<file path="config.mk">
export PLATFORM = ihp-sg13g2
export DESIGN_NAME = serial_word_loader
export DESIGN_NICKNAME = d
export VERILOG_FILES = /design/src/rtl/loader_pkg.sv /design/src/rtl/word_out_slice.sv /design/src/rtl/serial_word_loader.sv
export SDC_FILE = /design/constraint.sdc
export NUM_CORES = 1
export LEC_CHECK = 0
export BUFFER_PORTS_ARGS = -buffer_cell sg13g2_buf_2
export CORE_MARGIN = 24
export CORE_UTILIZATION = 57
export CTS_BUF_LIST = sg13g2_buf_8 sg13g2_buf_16
export DETAILED_ROUTE_END_ITERATION = 6
export PLACE_DENSITY_LB_ADDON = 0.1
export SLEW_MARGIN = 20
export SYNTH_ARGS = -nofsm -noshare
export SYNTH_HDL_FRONTEND = slang
export SYNTH_SLANG_ARGS = --single-unit
export TNS_END_PERCENT = 10
</file>
<file path="constraint.sdc">
create_clock -name clk -period 2.4 [get_ports clk]
set_clock_uncertainty 0.05 [all_clocks]
set_input_delay 0.48 -clock clk [delete_from_list [all_inputs] [get_ports clk]]
set_output_delay 0.48 -clock clk [all_outputs]
set_load 0.01 [all_outputs]
</file>
<file path="src/rtl/loader_pkg.sv">
// -----------------------------------------------------------------------------
// loader_pkg
// Shared definitions for the serial word loader:
//   LOADER_WIDTH   default assembled word width
//   cnt_width()    width of a bit-count field able to hold 0..width
//   shift_state_e  shift-side state (FILL accepting bits, FULL awaiting output)
// -----------------------------------------------------------------------------
package loader_pkg;

   localparam int LOADER_WIDTH = 32;

   // A count field must represent the value WIDTH itself, hence width+1.
   function automatic int cnt_width(input int width);
      return $clog2(width + 1);
   endfunction

   typedef enum logic {
      SHIFT_FILL = 1'b0,
      SHIFT_FULL = 1'b1
   } shift_state_e;

endpackage : loader_pkg

</file>
<file path="src/rtl/word_out_slice.sv">
// -----------------------------------------------------------------------------
// word_out_slice
// Single-entry output register with valid/ready handshake. The parent only
// asserts load_i when the slot is empty or is being drained on this edge.
// Ports:
//   clk, rst   clock, asynchronous active-high reset
//   load_i     write data_i into the slot at this edge
//   data_i     payload to store (DW bits)
//   ready_i    downstream accepts the held payload
//   valid_o    slot holds a payload
//   data_o     held payload, stable while valid_o && !ready_i
// -----------------------------------------------------------------------------
module word_out_slice #(
   parameter int DW = 39
) (
   input  logic          clk,
   input  logic          rst,
   input  logic          load_i,
   input  logic [DW-1:0] data_i,
   input  logic          ready_i,
   output logic          valid_o,
   output logic [DW-1:0] data_o
);

   logic          valid_q, valid_d;
   logic [DW-1:0] data_q,  data_d;

   always_comb begin
      // NOTE: every combinational output gets a default before any branch, so
      // no path leaves it unassigned and no latch is inferred.
      valid_d = valid_q;
      data_d  = data_q;
      if (load_i) begin
         // A load on the same edge as a transfer keeps valid high: no bubble.
         valid_d = 1'b1;
         data_d  = data_i;
      end else if (ready_i) begin
         valid_d = 1'b0;
      end
   end

   // NOTE: sequential state is updated with non-blocking assignments so every
   // register samples its inputs from before the edge.
   always_ff @(posedge clk or posedge rst) begin
      if (rst) begin
         valid_q <= 1'b0;
         data_q  <= '0;
      end else begin
         valid_q <= valid_d;
         data_q  <= data_d;
      end
   end

   assign valid_o = valid_q;
   assign data_o  = data_q;

endmodule : word_out_slice

</file>
<file path="src/rtl/serial_word_loader.sv">
// -----------------------------------------------------------------------------
// serial_word_loader
// Assembles an LSB-first serial bit stream into words of up to WIDTH bits.
// A word ends when WIDTH bits have been accepted or on a bit flagged s_last.
// A shift register collects bits; a separate one-entry output register
// (word_out_slice) presents finished words, so one word can be held in each.
// Ports:
//   clk, rst   clock, asynchronous active-high reset
//   s_valid    serial bit offered        s_ready  loader accepts a bit (registered)
//   s_bit      serial data bit           s_last   bit is the final one of a frame
//   m_valid    word available            m_ready  downstream accepts the word
//   m_word     assembled word, unfilled upper bits zero
//   m_count    number of valid bits in m_word (1..WIDTH)
//   m_short    m_count < WIDTH
// -----------------------------------------------------------------------------
module serial_word_loader
   import loader_pkg::*;
#(
   parameter int WIDTH = LOADER_WIDTH,
   parameter int CNT_W = cnt_width(WIDTH)
) (
   input  logic             clk,
   input  logic             rst,
   input  logic             s_valid,
   output logic             s_ready,
   input  logic             s_bit,
   input  logic             s_last,
   output logic             m_valid,
   input  logic             m_ready,
   output logic [WIDTH-1:0] m_word,
   output logic [CNT_W-1:0] m_count,
   output logic             m_short
);

   // Output payload layout: {short, count, word}.
   localparam int                DW       = WIDTH + CNT_W + 1;
   localparam logic [CNT_W-1:0]  CNT_FULL = CNT_W'(WIDTH);

   shift_state_e     state_q,   state_d;
   logic [WIDTH-1:0] shift_q,   shift_d;
   logic [CNT_W-1:0] cnt_q,     cnt_d;
   logic             s_ready_q, s_ready_d;

   logic             bit_accept;
   logic             out_free;
   logic [CNT_W-1:0] cnt_inc;
   logic [WIDTH-1:0] shift_ins;
   logic             word_done;
   logic             load;
   logic [DW-1:0]    load_data;
   logic [DW-1:0]    out_data;

   assign bit_accept = s_valid && s_ready_q;
   // The output slot can take a word if empty or draining on this edge.
   assign out_free   = !m_valid || m_ready;
   assign cnt_inc    = cnt_q + 1'b1;
   // cnt_q < WIDTH whenever a bit is accepted, so the shift stays in range.
   assign shift_ins  = shift_q | ({{(WIDTH-1){1'b0}}, s_bit} << cnt_q);
   assign word_done  = bit_accept && (s_last || (cnt_inc == CNT_FULL));

   always_comb begin
      state_d   = state_q;
      shift_d   = shift_q;
      cnt_d     = cnt_q;
      load      = 1'b0;
      load_data = {(cnt_q < CNT_FULL), cnt_q, shift_q};

      unique case (state_q)
         SHIFT_FILL: begin
            if (word_done) begin
               if (out_free) begin
                  // Finished word bypasses the shift register straight into
                  // the output slot; the next bit starts a fresh word.
                  load      = 1'b1;
                  load_data = {(cnt_inc < CNT_FULL), cnt_inc, shift_ins};
                  shift_d   = '0;
                  cnt_d     = '0;
               end else begin
                  // Output slot busy: park the finished word here.
                  state_d = SHIFT_FULL;
                  shift_d = shift_ins;
                  cnt_d   = cnt_inc;
               end
            end else if (bit_accept) begin
               shift_d = shift_ins;
               cnt_d   = cnt_inc;
            end
         end

         SHIFT_FULL: begin
            // The slot is always valid here, so m_ready alone marks a transfer;
            // the parked word replaces it on the same edge.
            if (out_free) begin
               load    = 1'b1;
               state_d = SHIFT_FILL;
               shift_d = '0;
               cnt_d   = '0;
            end
         end

         default: state_d = SHIFT_FILL;
      endcase
   end

   // s_ready is a register of the next shift state, so it never depends
   // combinationally on m_ready.
   assign s_ready_d = (state_d == SHIFT_FILL);

   always_ff @(posedge clk or posedge rst) begin
      if (rst) begin
         state_q   <= SHIFT_FILL;
         shift_q   <= '0;
         cnt_q     <= '0;
         s_ready_q <= 1'b0;
      end else begin
         state_q   <= state_d;
         shift_q   <= shift_d;
         cnt_q     <= cnt_d;
         s_ready_q <= s_ready_d;
      end
   end

   word_out_slice #(
      .DW (DW)
   ) u_word_out_slice (
      .clk     (clk),
      .rst     (rst),
      .load_i  (load),
      .data_i  (load_data),
      .ready_i (m_ready),
      .valid_o (m_valid),
      .data_o  (out_data)
   );

   assign s_ready = s_ready_q;
   assign m_word  = out_data[WIDTH-1:0];
   assign m_count = out_data[WIDTH +: CNT_W];
   assign m_short = out_data[DW-1];

endmodule : serial_word_loader

</file>
[Word-level counts from Yosys, hierarchy flattened]
Cells that the tools add are included.
Storage, ports and cells
  bits in registers: 80
  output and inout port bits: 41
  input bits: 6
  word-level logic and storage cells: 44
Operators by class
  bitwise gates (word level): 3
  eq/ne operators: 3
  mux-type cells: 21
  reduce and logical (&&, ||, !) cells: 7
  order comparisons: 2
  add/subtract/negate cells: 1
  shift operators: 1
Operators with widths (number)
  2-to-1 mux 32 bit: 4
  2-to-1 mux 39 bit: 3
  one-hot mux 32 bit (2 select lines): 1
  OR 32 bit: 1
  left shift 1 x 6 -> 32 bit: 1
  2-to-1 mux 6 bit: 4
  less-than comparator 6 bit, second input constant: 2
  one-hot mux 6 bit (2 select lines): 1
  adder 6 x 1 -> 6 bit, second input constant: 1
  equality test 6 bit, second input constant: 1
  2-to-1 mux 1 bit: 6
  one-hot mux 1 bit (2 select lines): 2
  inequality test 3 bit, second input constant: 1
  logical AND 1 bit: 2
  logical OR 1 bit: 2
  inequality test 2 x 1 -> 1 bit, second input constant: 1
  inverter 1 bit: 2
  AND reduction 2 bit: 1
  nonzero test 2 bit: 1
  zero test 1 bit: 1

[Logic depth before layout (Yosys ltp)]
Gate-level depths: netlist of run 1.
  depth after elaboration: 7
  gate-level depth with buffers: 9

[Hierarchy]
A second synthesis of run 1 with hierarchy kept.
Unflattened totals
  cells, all modules: 360
  area total of the unflattened synthesis: 7210.4 sq um
Modules (own cells, without submodules)
  serial_word_loader: cells each 273, times used 1, area an instance 4292.8 sq um
  word_out_slice: cells each 87, times used 1, area an instance 2917.6 sq um

[Worst setup path before layout of run 1]
No wires, ideal clock.
  path type: input to register
  from: in s_valid
  to: reg u_word_out_slice.data_q[5] (netlist: u_word_out_slice.data_o[5])
  stages: 5
  arrival: 1.281 ns
  required time: 2.222 ns
  setup slack: 0.941 ns
  path through: nand3b_1 > nor4_2 > nor2b_2 > a21oi_1 > o21ai_1
On the way
  word-level cells in the longest chain between the ends: 4
  elaborated cells on any way between the ends: 6
  classes of those cells: 4 x mux; 2 x reduce/logical
Ends and longest elaborated chain
  start, declared: line serial_word_loader.sv:24  | input logic s_valid,
  logical AND 1 bit (*): line serial_word_loader.sv:53  | assign bit_accept = s_valid && s_ready_q;
  logical AND 1 bit (*): line serial_word_loader.sv:59  | assign word_done = bit_accept && (s_last || (cnt_inc == CNT_FULL));
  2-to-1 mux 1 bit / 2-to-1 mux 39 bit (equally long branches): line serial_word_loader.sv:70  | if (word_done) begin
  one-hot mux 1 bit (2 select lines) / 2-to-1 mux 39 bit (equally long branches): line serial_word_loader.sv:68  | unique case (state_q)
  end signal, assigned: line word_out_slice.sv:50  | data_q <= data_d;
  end, declared: line word_out_slice.sv:26  | logic [DW-1:0] data_q, data_d;
Mark *: on every way between the ends. The rest lies on a longest branch, timed or not.
A chain may end at the register's enable or synchronous reset.

[Final worst setup path of run 1]
  from: reg cnt_q[3]
  to: reg u_word_out_slice.data_q[13] (netlist: u_word_out_slice.data_o[13])
On the way
  word-level cells in the longest chain between the ends: 6
  elaborated cells on any way between the ends: 11
  classes of those cells: 1 x add/sub; 1 x eq/ne; 1 x shift; 5 x mux; 1 x bitwise; 2 x reduce/logical
Ends and longest elaborated chain
  start, declared: line serial_word_loader.sv:41  | logic [CNT_W-1:0] cnt_q, cnt_d;
  start signal, assigned: line serial_word_loader.sv:118  | cnt_q <= cnt_d;
  adder 6 x 1 -> 6 bit: line serial_word_loader.sv:56  | assign cnt_inc = cnt_q + 1'b1;
  equality test 6 bit: line serial_word_loader.sv:59
  logical OR 1 bit: line serial_word_loader.sv:59
  logical AND 1 bit: line serial_word_loader.sv:59
  2-to-1 mux 1 bit / 2-to-1 mux 39 bit (equally long branches): line serial_word_loader.sv:70
  one-hot mux 1 bit (2 select lines) / 2-to-1 mux 39 bit (equally long branches): line serial_word_loader.sv:68
Parallel ways exist; a longest one is shown, timed or not.

==> results.md, run 1 <==
* Status: complete, but fails checks
* Failing checks: fanout limit
* Largest net degree at the start of global routing at 17
* # Post-CTS Setup Buffers at 0
* Clock Sinks at 80
* Synth warn at 1
* Post-DP HPWL at between 9000 and 10,000 um
* Antenna violations before repair at 0
* Worst EP required at between 2000 and 3000 ps
* Gr usage total at 7.15%
* DRC Markers at 0
* CTS hold repair buffers at 0
* CP Capture Type: register
* Hold_sp: shift_q[29]$_DFFE_PP0P_
* Wl on Metal2 at ~5900 um
* VDD IR-drop max at between 4 and 5 mV
* CP arrival at between 1500 and 2000 ps
* Multi-input logic area at 0.00244 mm^2
* Worst-Skew Late Latency at between 200 and 300 ps
* Drt first-iter violations at about 170
* Minimum hold slack at 230 ps
* Synthesized area per cell at 17.6 um^2
* Setup TNS at 0 ps
* Ant. Diodes at 0
* DIE WIDTH at about 160 um
* Slew @ Worst Pin at ~460 ps
* Fill cells at roughly 500
* Distinct cells, synth at 30
* Slew headroom at between 80% and 90%
* Routed WL at approximately 12,000 um
* Input/output buffers at between 40 and 50
* Number of synthesized register bits at 80
* Startpoint types: register
* Syn Inst Count at around 380
* Detail Route Antenna Nets at 0
* Worst hold path class: register to register
* Core footprint at roughly 0.011 mm^2
* Metal3 routed WL at approximately 5700 um
* CTS buffer count at 17
* Worst Path Max Fanout at 8
* Layout area overhead at 20.1%
* Register area share after synthesis at 59.4%
* H-tree lvl count at 4
* Vias/cell at 6.38
* Tap cell count at 0
* Max-fanout violation count at 1
* P_leak at 246 nW
* Remaining Overflow, GRT at 0
* Mapped Area at ~0.0066 mm^2
* Net Count, Synth at between 300 and 400
* Vias in the first global route at just over 3,000
* Final Hold Fails at 0
* Max Fclk at ~550 MHz
* IO Count at 47
* Final Max Tran Viols at 0
* CTS root buf: buf_8
* Sequential cell area at just under 0.004 mm^2
* GPL Wtd Cong at roughly 0.50
* Clk buf depth at 2
* Share of layout cells above drive strength 1 at 15.8%
* Die extent in y at about 160 um
* PwrDens at 479 mW/mm^2
* CTS resizes at 0
* Period utilisation layout at about three quarters
* WL per Instance at 26.0 um
* Die area at ~0.024 mm^2
* Setup CP Type: register to register
* Vias at between 2,000 and 3,000
* DRT Pass-1 Iters at 4
* RSZ-0062 raised after global routing: no
* Reg clk slew, reported paths at 30 ps
* Setup violators final at 0
* CP startpoint: cnt_q[3]$_DFFE_PP0P_
* Worst R2R Start: cnt_q[3]$_DFFE_PP0P_
* Initial Utilization at between 60% and 70%
* Nets@finish at 470
* Tmin final at ~1800 ps
* Max-cap violations at 0
* CTS tree: done
* # rows at 27
* Global-route wire length before repair at 19,800 um
* Metal4 WL at between 400 and 500 um
[logic make-up (layout without fill, tap and decap cells)]
kind of cell	after synthesis	in the layout	share of synthesized area, %
buf+inv	30	117	3.60
xor+xnor	1	1	0.220
mux	5	5	1.38
flops	80	80	59.4
compound gates	125	125	17.9
simple gates	134	134	17.4
[synthesized netlist by cell type (all sizes together)]
cell    number  share of area, %
nand4        1              0.17
a221oi       2              0.44
and2         5              0.69
nor3        11               1.8
dfrbpq      80                59
and4         1              0.22
a22oi        1              0.16
nor2b        9               1.3
a21oi       77                11
o21ai       35               4.8
or2          2              0.28
nand2b       7              0.96
xnor2        1              0.22
mux2         5               1.4
a21o        10               1.9
buf         21               2.9
nand3        4              0.55
inv          9              0.74
nor2        55               6.1
nand3b       2              0.39
or4          2              0.44
nor4         4              0.99
and3         1              0.19
nand2       30               3.3
[critical path, cell delays in order, from the launching register on]
cell	delay [ps]
dfrbpq_1	220
buf_1	180
nand4_1	80
buf_1	180
nor3_2	80
o21ai_1	380
buf_8	190
buf_2	80
buf_1	130
buf_1	100
o21ai_1	60
[report_power, final]
group	total (mW)	internal (mW)	switching [mW]
Clock	1.40	0.995	0.407
Sequential	2.03	1.98	0.0467
Combinational	0.362	0.143	0.219
Total	3.79	3.12	0.673
[routing by layer]
metal   track usage [%]  share of wire [%]  vias to the layer above
Metal5                0                  0                        -
Metal4            0.171                3.4                        0
Metal3             12.1                 47                       86
Metal2             16.9                 49                     1329
Metal1                -                  -                     1534
[per-stage QoR]
step           setup slack (ps)  instances  power, mW  instance area [um^2]  utilization (%)
2_1_floorplan               274        375       2.26                  6590                -
3_3_place_gp                667        444       2.40                  7160             65.3
3_5_place_dp                559        445       2.41                  7170             65.3
4_1_cts                     609        462       3.82                  7920             72.2
5_1_grt                     442        462       3.93                  7920             72.2
6_report                    567        462       3.79                  7920             72.2
[cells in the final DEF (no fill, tap or decap), drive strengths merged, types with 7 or more instances in the layout]
cell type / netlist / final
buf: 21 / 108
dfrbpq: 80 / 80
a21oi: 77 / 77
nor2: 55 / 55
o21ai: 35 / 35
nand2: 30 / 30
nor3: 11 / 11
a21o: 10 / 10
inv: 9 / 9
nor2b: 9 / 9
nand2b: 7 / 7
[layout make-up]
type | instances | share of cell area, %
Clock buffer | 17 | 9.46
Inverter | 9 | 0.619
Multi-Input combinational cell | 265 | 30.8
Sequential cell | 80 | 49.5
Timing Repair Buffer | 91 | 9.65
[state kept, by name, summed over array words and instances (netlist names)]
| name | count |
|---|---|
| cnt_q | 6 |
| s_ready | 1 |
| shift_q | 32 |
| state_q | 1 |
| u_word_out_slice.data_o | 39 |
| u_word_out_slice.valid_o | 1 |
[path summary, 6_finish.rpt]
path | to | slack [ps] | cells past startpoint
worst min-delay path | shift_q[29]$_DFFE_PP0P_ | 230 | 2
min in group asynchronous | u_word_out_slice.data_o[36]$_DFFE_PP0P_ | 500 | 2
worst max register to register | u_word_out_slice.data_o[13]$_DFFE_PP0P_ | 570 | 10
max in group asynchronous | shift_q[3]$_DFFE_PP0P_ | 1270 | 4
worst min register to register | shift_q[29]$_DFFE_PP0P_ | 230 | 2
worst max-delay path | u_word_out_slice.data_o[13]$_DFFE_PP0P_ | 570 | 10
(Power assumes the default switching activity.)
==> inputs of run 2 (changes only) <==
==> constraint.sdc (replaced) <==
create_clock -name clk -period 1.9 [get_ports clk]
set_clock_uncertainty 0.05 [all_clocks]
set_input_delay 0.38 -clock clk [delete_from_list [all_inputs] [get_ports clk]]
set_output_delay 0.38 -clock clk [all_outputs]
set_load 0.01 [all_outputs]
==> run 2 against run 1 <==
  * The run still ends with fanout limit unresolved
  * Critical path depth shrank 3
  * Final cell count shrank 0.65%
  * Combinational power grew 26%
  * First-iteration DRC count grew 14%
  * Sequential power grew 27%
  * Largest power group unchanged
==> results.md, run 2 (same netlist as run 1, synthesis figures left out) <==
* CTS hold repair buffers at 0 (unchanged)
* H-tree lvl count at 4 (unchanged)
* Largest register FFs at 39 (unchanged)
* Reg clk slew, reported paths at 30 ps (about the same)
* DRT Pass-1 Iters at 4 (unchanged)
* VDD IR-drop max at 6.84 mV (+53%)
* Max Fclk at 651 MHz (+19%)
* Period utilisation layout at 80.8% (+4.5 points)
* Routed WL at 12,100 um (+1.1%)
* Fin worst setup slack at 364 ps (-203 ps)
* CTS resizes at 0 (unchanged)
* Setup violators final at 0 (unchanged)
* Multi-input logic area at 0.00244 mm^2 (unchanged)
* Max-cap violations at 0 (unchanged)
* Setup CP Type: register to register
* Sequential cell area at 0.00392 mm^2 (unchanged)
* Status: complete, but fails checks
* Failing checks: fanout limit
* Largest net degree at the start of global routing at 17 (unchanged)
* Initial Utilization at 60.1% (unchanged)
* Worst hold path class: register to register
* Drt first-iter violations at 192 (+14%)
* Vias/cell at 6.46 (+1.2%)
* Setup TNS at 0 ps (unchanged)
* RSZ-0062 raised after global routing: no
* GPL Wtd Cong at 0.499 (about the same)
* Antenna violations before repair at 0 (unchanged)
* CP dominant cell by count: buf_1
* PwrDens at 606 mW/mm^2 (+26%)
* Die area at 0.0242 mm^2 (unchanged)
* Post-Layout Inst Area at 0.00791 mm^2 (-0.16%)
* Nets@finish at 467 (-0.64%)
* Clk buf depth at 2 (unchanged)
* Placed inst area at 0.00716 mm^2 (-0.18%)
* Ant. Diodes at 0 (unchanged)
* Clock Sinks at 80 (unchanged)
* CP arrival at 1660 ps (-300 ps)
* Fill cells at 500 (+1.2%)
* Tap cell count at 0 (unchanged)
* CP Capture Type: register
* Worst-Skew Late Latency at 290 ps (about the same)
* Final Hold Fails at 0 (unchanged)
* Core footprint at 0.0110 mm^2 (unchanged)
* Most frequent cells in the layout: dfrbpq_1 (80), a21oi_1 (77), nor2_1 (54)
* Place WS at 273 ps (-286 ps)
* Layout area overhead at 19.9%
* P_leak at 244 nW (-0.84%)
* WL per Instance at 26.4 um (+1.7%)
* Critical Path Max Stage Delay at 300 ps (-80 ps)
* Slew @ Worst Pin at 372 ps (-91.0 ps)
* Final Max Tran Viols at 0 (unchanged)
* Max-fanout violation count at 1 (unchanged)
* CP cell instances: buf_1, nand2b_1, nor3_2, o21ai_1, buf_1, mux2_1, a21o_1
* # Post-CTS Setup Buffers at 0 (unchanged)
* Remaining Overflow, GRT at 0 (unchanged)
* Post-DP HPWL at 9290 um (about the same)
* CTS tree: done
* DRC Markers at 0 (unchanged)
* Worst Path Max Fanout at 6 (-2)
* Detail Route Antenna Nets at 0 (unchanged)
* DIE WIDTH at 156 um (unchanged)
* Tmin final at 1540 ps (-297 ps)
* Vias in the first global route at 3,119 (+1.3%)
* Die extent in y at 156 um (unchanged)
* Vias at 2,965 (+0.54%)
* Worst EP required at 2030 ps (-490 ps)
* Global-route wire length before repair at 19,500 um (-1.3%)
* CP max stage cell: o21ai_1
* Most common cell after layout, fill and taps aside: dfrbpq_1
* Share of layout cells above drive strength 1 at 16.8% (+0.97 points)
* IO Count at 47 (unchanged)
* Input/output buffers at 46 (unchanged)
* CTS root buf: buf_8
* # rows at 27 (unchanged)
* Startpoint types: register
* Slew headroom at 85.2% (+3.6 points)
* CTS buffer count at 17 (unchanged)
* Gr usage total at 7.17% (+0.017 points)
-- run 2: report_power, final --
| part | internal [mW] | total (mW) | switching (mW) |
|---|---|---|---|
| Sequential | 2.50 | 2.57 | 0.0686 |
| Clock | 1.26 | 1.76 | 0.502 |
| Combinational | 0.179 | 0.455 | 0.276 |
| Total | 3.94 | 4.79 | 0.847 |
-- run 2: layout make-up --
class                           instances  share of cell area, %
Clock buffer                           17                   9.48
Inverter                                9                  0.643
Multi-Input combinational cell        265                   30.8
Sequential cell                        80                   49.6
Timing Repair Buffer                   88                   9.48
-- run 2: final timing paths --
kind | slack [ps] | to | startpoint | cells after the start
max | 360 | u_word_out_slice.data_o[25]$_DFFE_PP0P_ | cnt_q[4]$_DFFE_PP0P_ | 7
min | 230 | u_word_out_slice.data_o[8]$_DFFE_PP0P_ | u_word_out_slice.data_o[8]$_DFFE_PP0P_ | 2
max reg2reg | 360 | u_word_out_slice.data_o[25]$_DFFE_PP0P_ | cnt_q[4]$_DFFE_PP0P_ | 7
min reg2reg | 230 | u_word_out_slice.data_o[8]$_DFFE_PP0P_ | u_word_out_slice.data_o[8]$_DFFE_PP0P_ | 2
max in group asynchronous | 970 | shift_q[14]$_DFFE_PP0P_ | rst | 4
min in group asynchronous | 320 | cnt_q[3]$_DFFE_PP0P_ | rst | 2
-- run 2: through the flow --
step | total power, mW | utilization (%) | hold WS, ps | instances
floorplan | 2.85 | - | 211 | 375
global placement | 3.04 | 65.2 | 219 | 442
detailed placement | 3.05 | 65.2 | 224 | 442
CTS | 4.82 | 72.0 | 231 | 459
global route | 4.95 | 72.0 | 247 | 459
finish | 4.79 | 72.0 | 230 | 459
-- run 2: worst max-delay path, delay by kind of cell (launching register included) --
family	cells	cell delay (ps)
buf+inv	2	350
mux	1	190
compound gates	2	400
simple gates	2	200
flops	1	220
-- run 2: routing by layer --
metal,wire [um],vias up,track usage (%)
Metal4,310,3,0
Metal2,6220,1378,17.5
Metal3,5570,56,11.8
Metal1,-,1528,-
Metal5,36,-,0
==> inputs of run 3 (changes only) <==
--- a/config.mk
+++ b/config.mk
@@ -7,7 +7,7 @@
 export LEC_CHECK = 0
 export BUFFER_PORTS_ARGS = -buffer_cell sg13g2_buf_2
 export CORE_MARGIN = 24
-export CORE_UTILIZATION = 57
+export CORE_UTILIZATION = 52
 export CTS_BUF_LIST = sg13g2_buf_8 sg13g2_buf_16
 export DETAILED_ROUTE_END_ITERATION = 6
 export PLACE_DENSITY_LB_ADDON = 0.1
==> constraint.sdc (replaced) <==
create_clock -name clk -period 1.2 [get_ports clk]
set_clock_uncertainty 0.05 [all_clocks]
set_input_delay 0.24 -clock clk [delete_from_list [all_inputs] [get_ports clk]]
set_output_delay 0.24 -clock clk [all_outputs]
set_load 0.01 [all_outputs]
==> run 3 against run 2 <==
  * The flow finishes with violations (fanout limit, setup timing)
  * Count of clock-buffer cells in the layout unchanged
  * Sequential power increased by 58%
  * Fmax increased by 25%
  * Hold slack got worse by 55 ps
  * Setup slack got worse by 390 ps
  * Utilization decreased by 1.2 points
  * Critical path depth unchanged
  * Non-clock buffer count increased by 63
  * Critical endpoint is now u_word_out_slice.data_o[36]$_DFFE_PP0P_
  * Largest power group unchanged
==> results.md, run 3 (same netlist as run 1, synthesis figures left out) <==
* Status: complete, but fails checks
* Failing checks: fanout limit, setup timing
* Ant. Diodes at 0 (unchanged)
* Crit path buffers/inverters at 2 (unchanged)
* Vias in the first global route at 3,277 (+5.1%)
* Tmin final at 1220 ps (-311 ps)
* CTS hold repair buffers at 0 (unchanged)
* Post-DP HPWL at 10,200 um (+9.4%)
* CP max stage cell: dfrbpq_2
* Top cell family by delay on the critical path: compound AO/OA/AOI/OAI gates
* Critical Path Max Stage Delay at 190 ps (-110 ps)
* VDD IR-drop max at 15.9 mV (+130%)
* Most common cell after layout, fill and taps aside: dfrbpq_1
* WL per Instance at 26.2 um (-0.85%)
* Worst EP required at 1320 ps (-710 ps)
* Fin worst setup slack at -24.8 ps (-389 ps)
* Worst-Skew Late Latency at 300 ps (about the same)
* Tap cell count at 0 (unchanged)
* Max-fanout violation count at 1 (unchanged)
* Fill cells at 564 (+13%)
* GPL Wtd Cong at 0.495 (-0.72%)
* Largest net degree at the start of global routing at 17 (unchanged)
* DIE WIDTH at 161 um (+3.2%)
* Worst Path Max Fanout at 4 (-2)
* Die area at 0.0258 mm^2 (+6.6%)
* Initial Utilization at 53.6% (-6.5 points)
* CTS buffer count at 17 (unchanged)
* Max Fclk at 816 MHz (+25%)
* Drt first-iter violations at 194 (+1.0%)
* Global-route wire length before repair at 21,500 um (+10%)
* Worst hold path class: input port to asynchronous set/reset pin
* Largest register FFs at 39 (unchanged)
* DRT Pass-1 Iters at 4 (unchanged)
* Routed WL at 13,700 um (+13%)
* Remaining Overflow, GRT at 0 (unchanged)
* Core footprint at 0.0123 mm^2 (+12%)
* H-tree lvl count at 4 (unchanged)
* Slew headroom at 89.3% (+4.1 points)
* Gr usage total at 7.32% (+0.16 points)
* IO Count at 47 (unchanged)
* Most frequent cells in the layout: dfrbpq_1 (74), a21oi_1 (73), buf_2 (73)
* Minimum hold slack at 175 ps (-54.8 ps)
* Antenna violations before repair at 0 (unchanged)
* Place WS at -158 ps (-431 ps)
* Final core occ at 70.8% (-1.2 points)
* PwrDens at 893 mW/mm^2 (+47%)
* Nets@finish at 530 (+13%)
* DRC Markers at 0 (unchanged)
* CTS root buf: buf_8
* Final Hold Fails at 0 (unchanged)
* RSZ-0062 raised after global routing: yes
* Input/output buffers at 46 (unchanged)
* Startpoint types: register
* Setup CP Type: register to register
* Period utilisation layout at 102% (+21 points)
* Clk buf depth at 2 (unchanged)
* CP Capture Type: register
* P_leak at 292 nW (+20%)
* Multi-input logic area at 0.00251 mm^2 (+3.2%)
* Clock Sinks at 80 (unchanged)
* CP dominant cell by count: o21ai_1
* Slew @ Worst Pin at 269 ps (-103 ps)
* Setup violators final at 2 (+2)
* Reg clk slew, reported paths at 30 ps (about the same)
* CP arrival at 1340 ps (-320 ps)
* Final Max Tran Viols at 0 (unchanged)
* CTS tree: done
* Sequential cell area at 0.00393 mm^2 (+0.28%)
* CP cell instances: nand4_1, buf_2, o21ai_1, nand2_2, buf_2, o21ai_1, o21ai_1
* Vias/cell at 6.19 (-4.2%)
* Max-cap violations at 0 (unchanged)
* Setup TNS at -26.1 ps (-26.1 ps)
* # rows at 29 (+7.4%)
* Vias at 3,229 (+8.9%)
* Share of layout cells above drive strength 1 at 27.0% (+10 points)
* Layout area overhead at 32.3%
* Detail Route Antenna Nets at 0 (unchanged)
* Die extent in y at 161 um (+3.2%)
run 3: changes by cell type in the layout (fill, tap and decap cells not counted), sizes merged:
| cell | before | now |
|---|---|---|
| buf | 105 | 168 |
run 3: timing repair:
action / 4_1_cts / 5_1_grt
pin swaps: 9 / 11
endpoints found under the setup margin: 52 / 70
hold endpoints to repair: 0 / 0
setup buffers: 5 / 1
resized for setup: 13 / 21
run 3: final timing paths:
kind / start / endpoint / slack, ps / cells after the start
max in group asynchronous: rst / shift_q[6]$_DFFE_PP0P_ / 620 / 3
min reg2reg: u_word_out_slice.data_o[8]$_DFFE_PP0P_ / u_word_out_slice.data_o[8]$_DFFE_PP0P_ / 230 / 2
max reg2reg: cnt_q[0]$_DFFE_PP0P_ / u_word_out_slice.data_o[36]$_DFFE_PP0P_ / -20 / 7
min in group clk: s_valid / u_word_out_slice.valid_o$_DFFE_PP0P_ / 190 / 4
min: rst / u_word_out_slice.data_o[22]$_DFFE_PP0P_ / 180 / 2
max: cnt_q[0]$_DFFE_PP0P_ / u_word_out_slice.data_o[36]$_DFFE_PP0P_ / -20 / 7
run 3: final cells by class:
class,instances,share of cell area (%)
inverters,9,0.603
clock buffers,17,8.59
flip-flops and latches,80,45.1
repair buffers,151,16.9
multi-input cells,265,28.8
run 3: where the power goes:
group	internal, mW	switching, mW
combinational	0.409	0.496
sequential	3.97	0.0899
clock	1.99	0.829
run 3: routing by layer:
layer	wire length [um]	track usage [%]
Metal2	7430	19.3
Metal3	5680	10.9
Metal5	23	0
Metal4	547	0.0697
run 3: stage by stage:
| stage | instance area (um^2) | power, mW | cells |
|---|---|---|---|
| after CTS | 8630 | 7.81 | 521 |
| after global placement | 7790 | 4.93 | 499 |
| after detailed placement | 7790 | 4.96 | 499 |
| final | 8720 | 7.79 | 522 |
| after floorplan | 6600 | 4.51 | 375 |
| after global routing | 8720 | 8.05 | 522 |
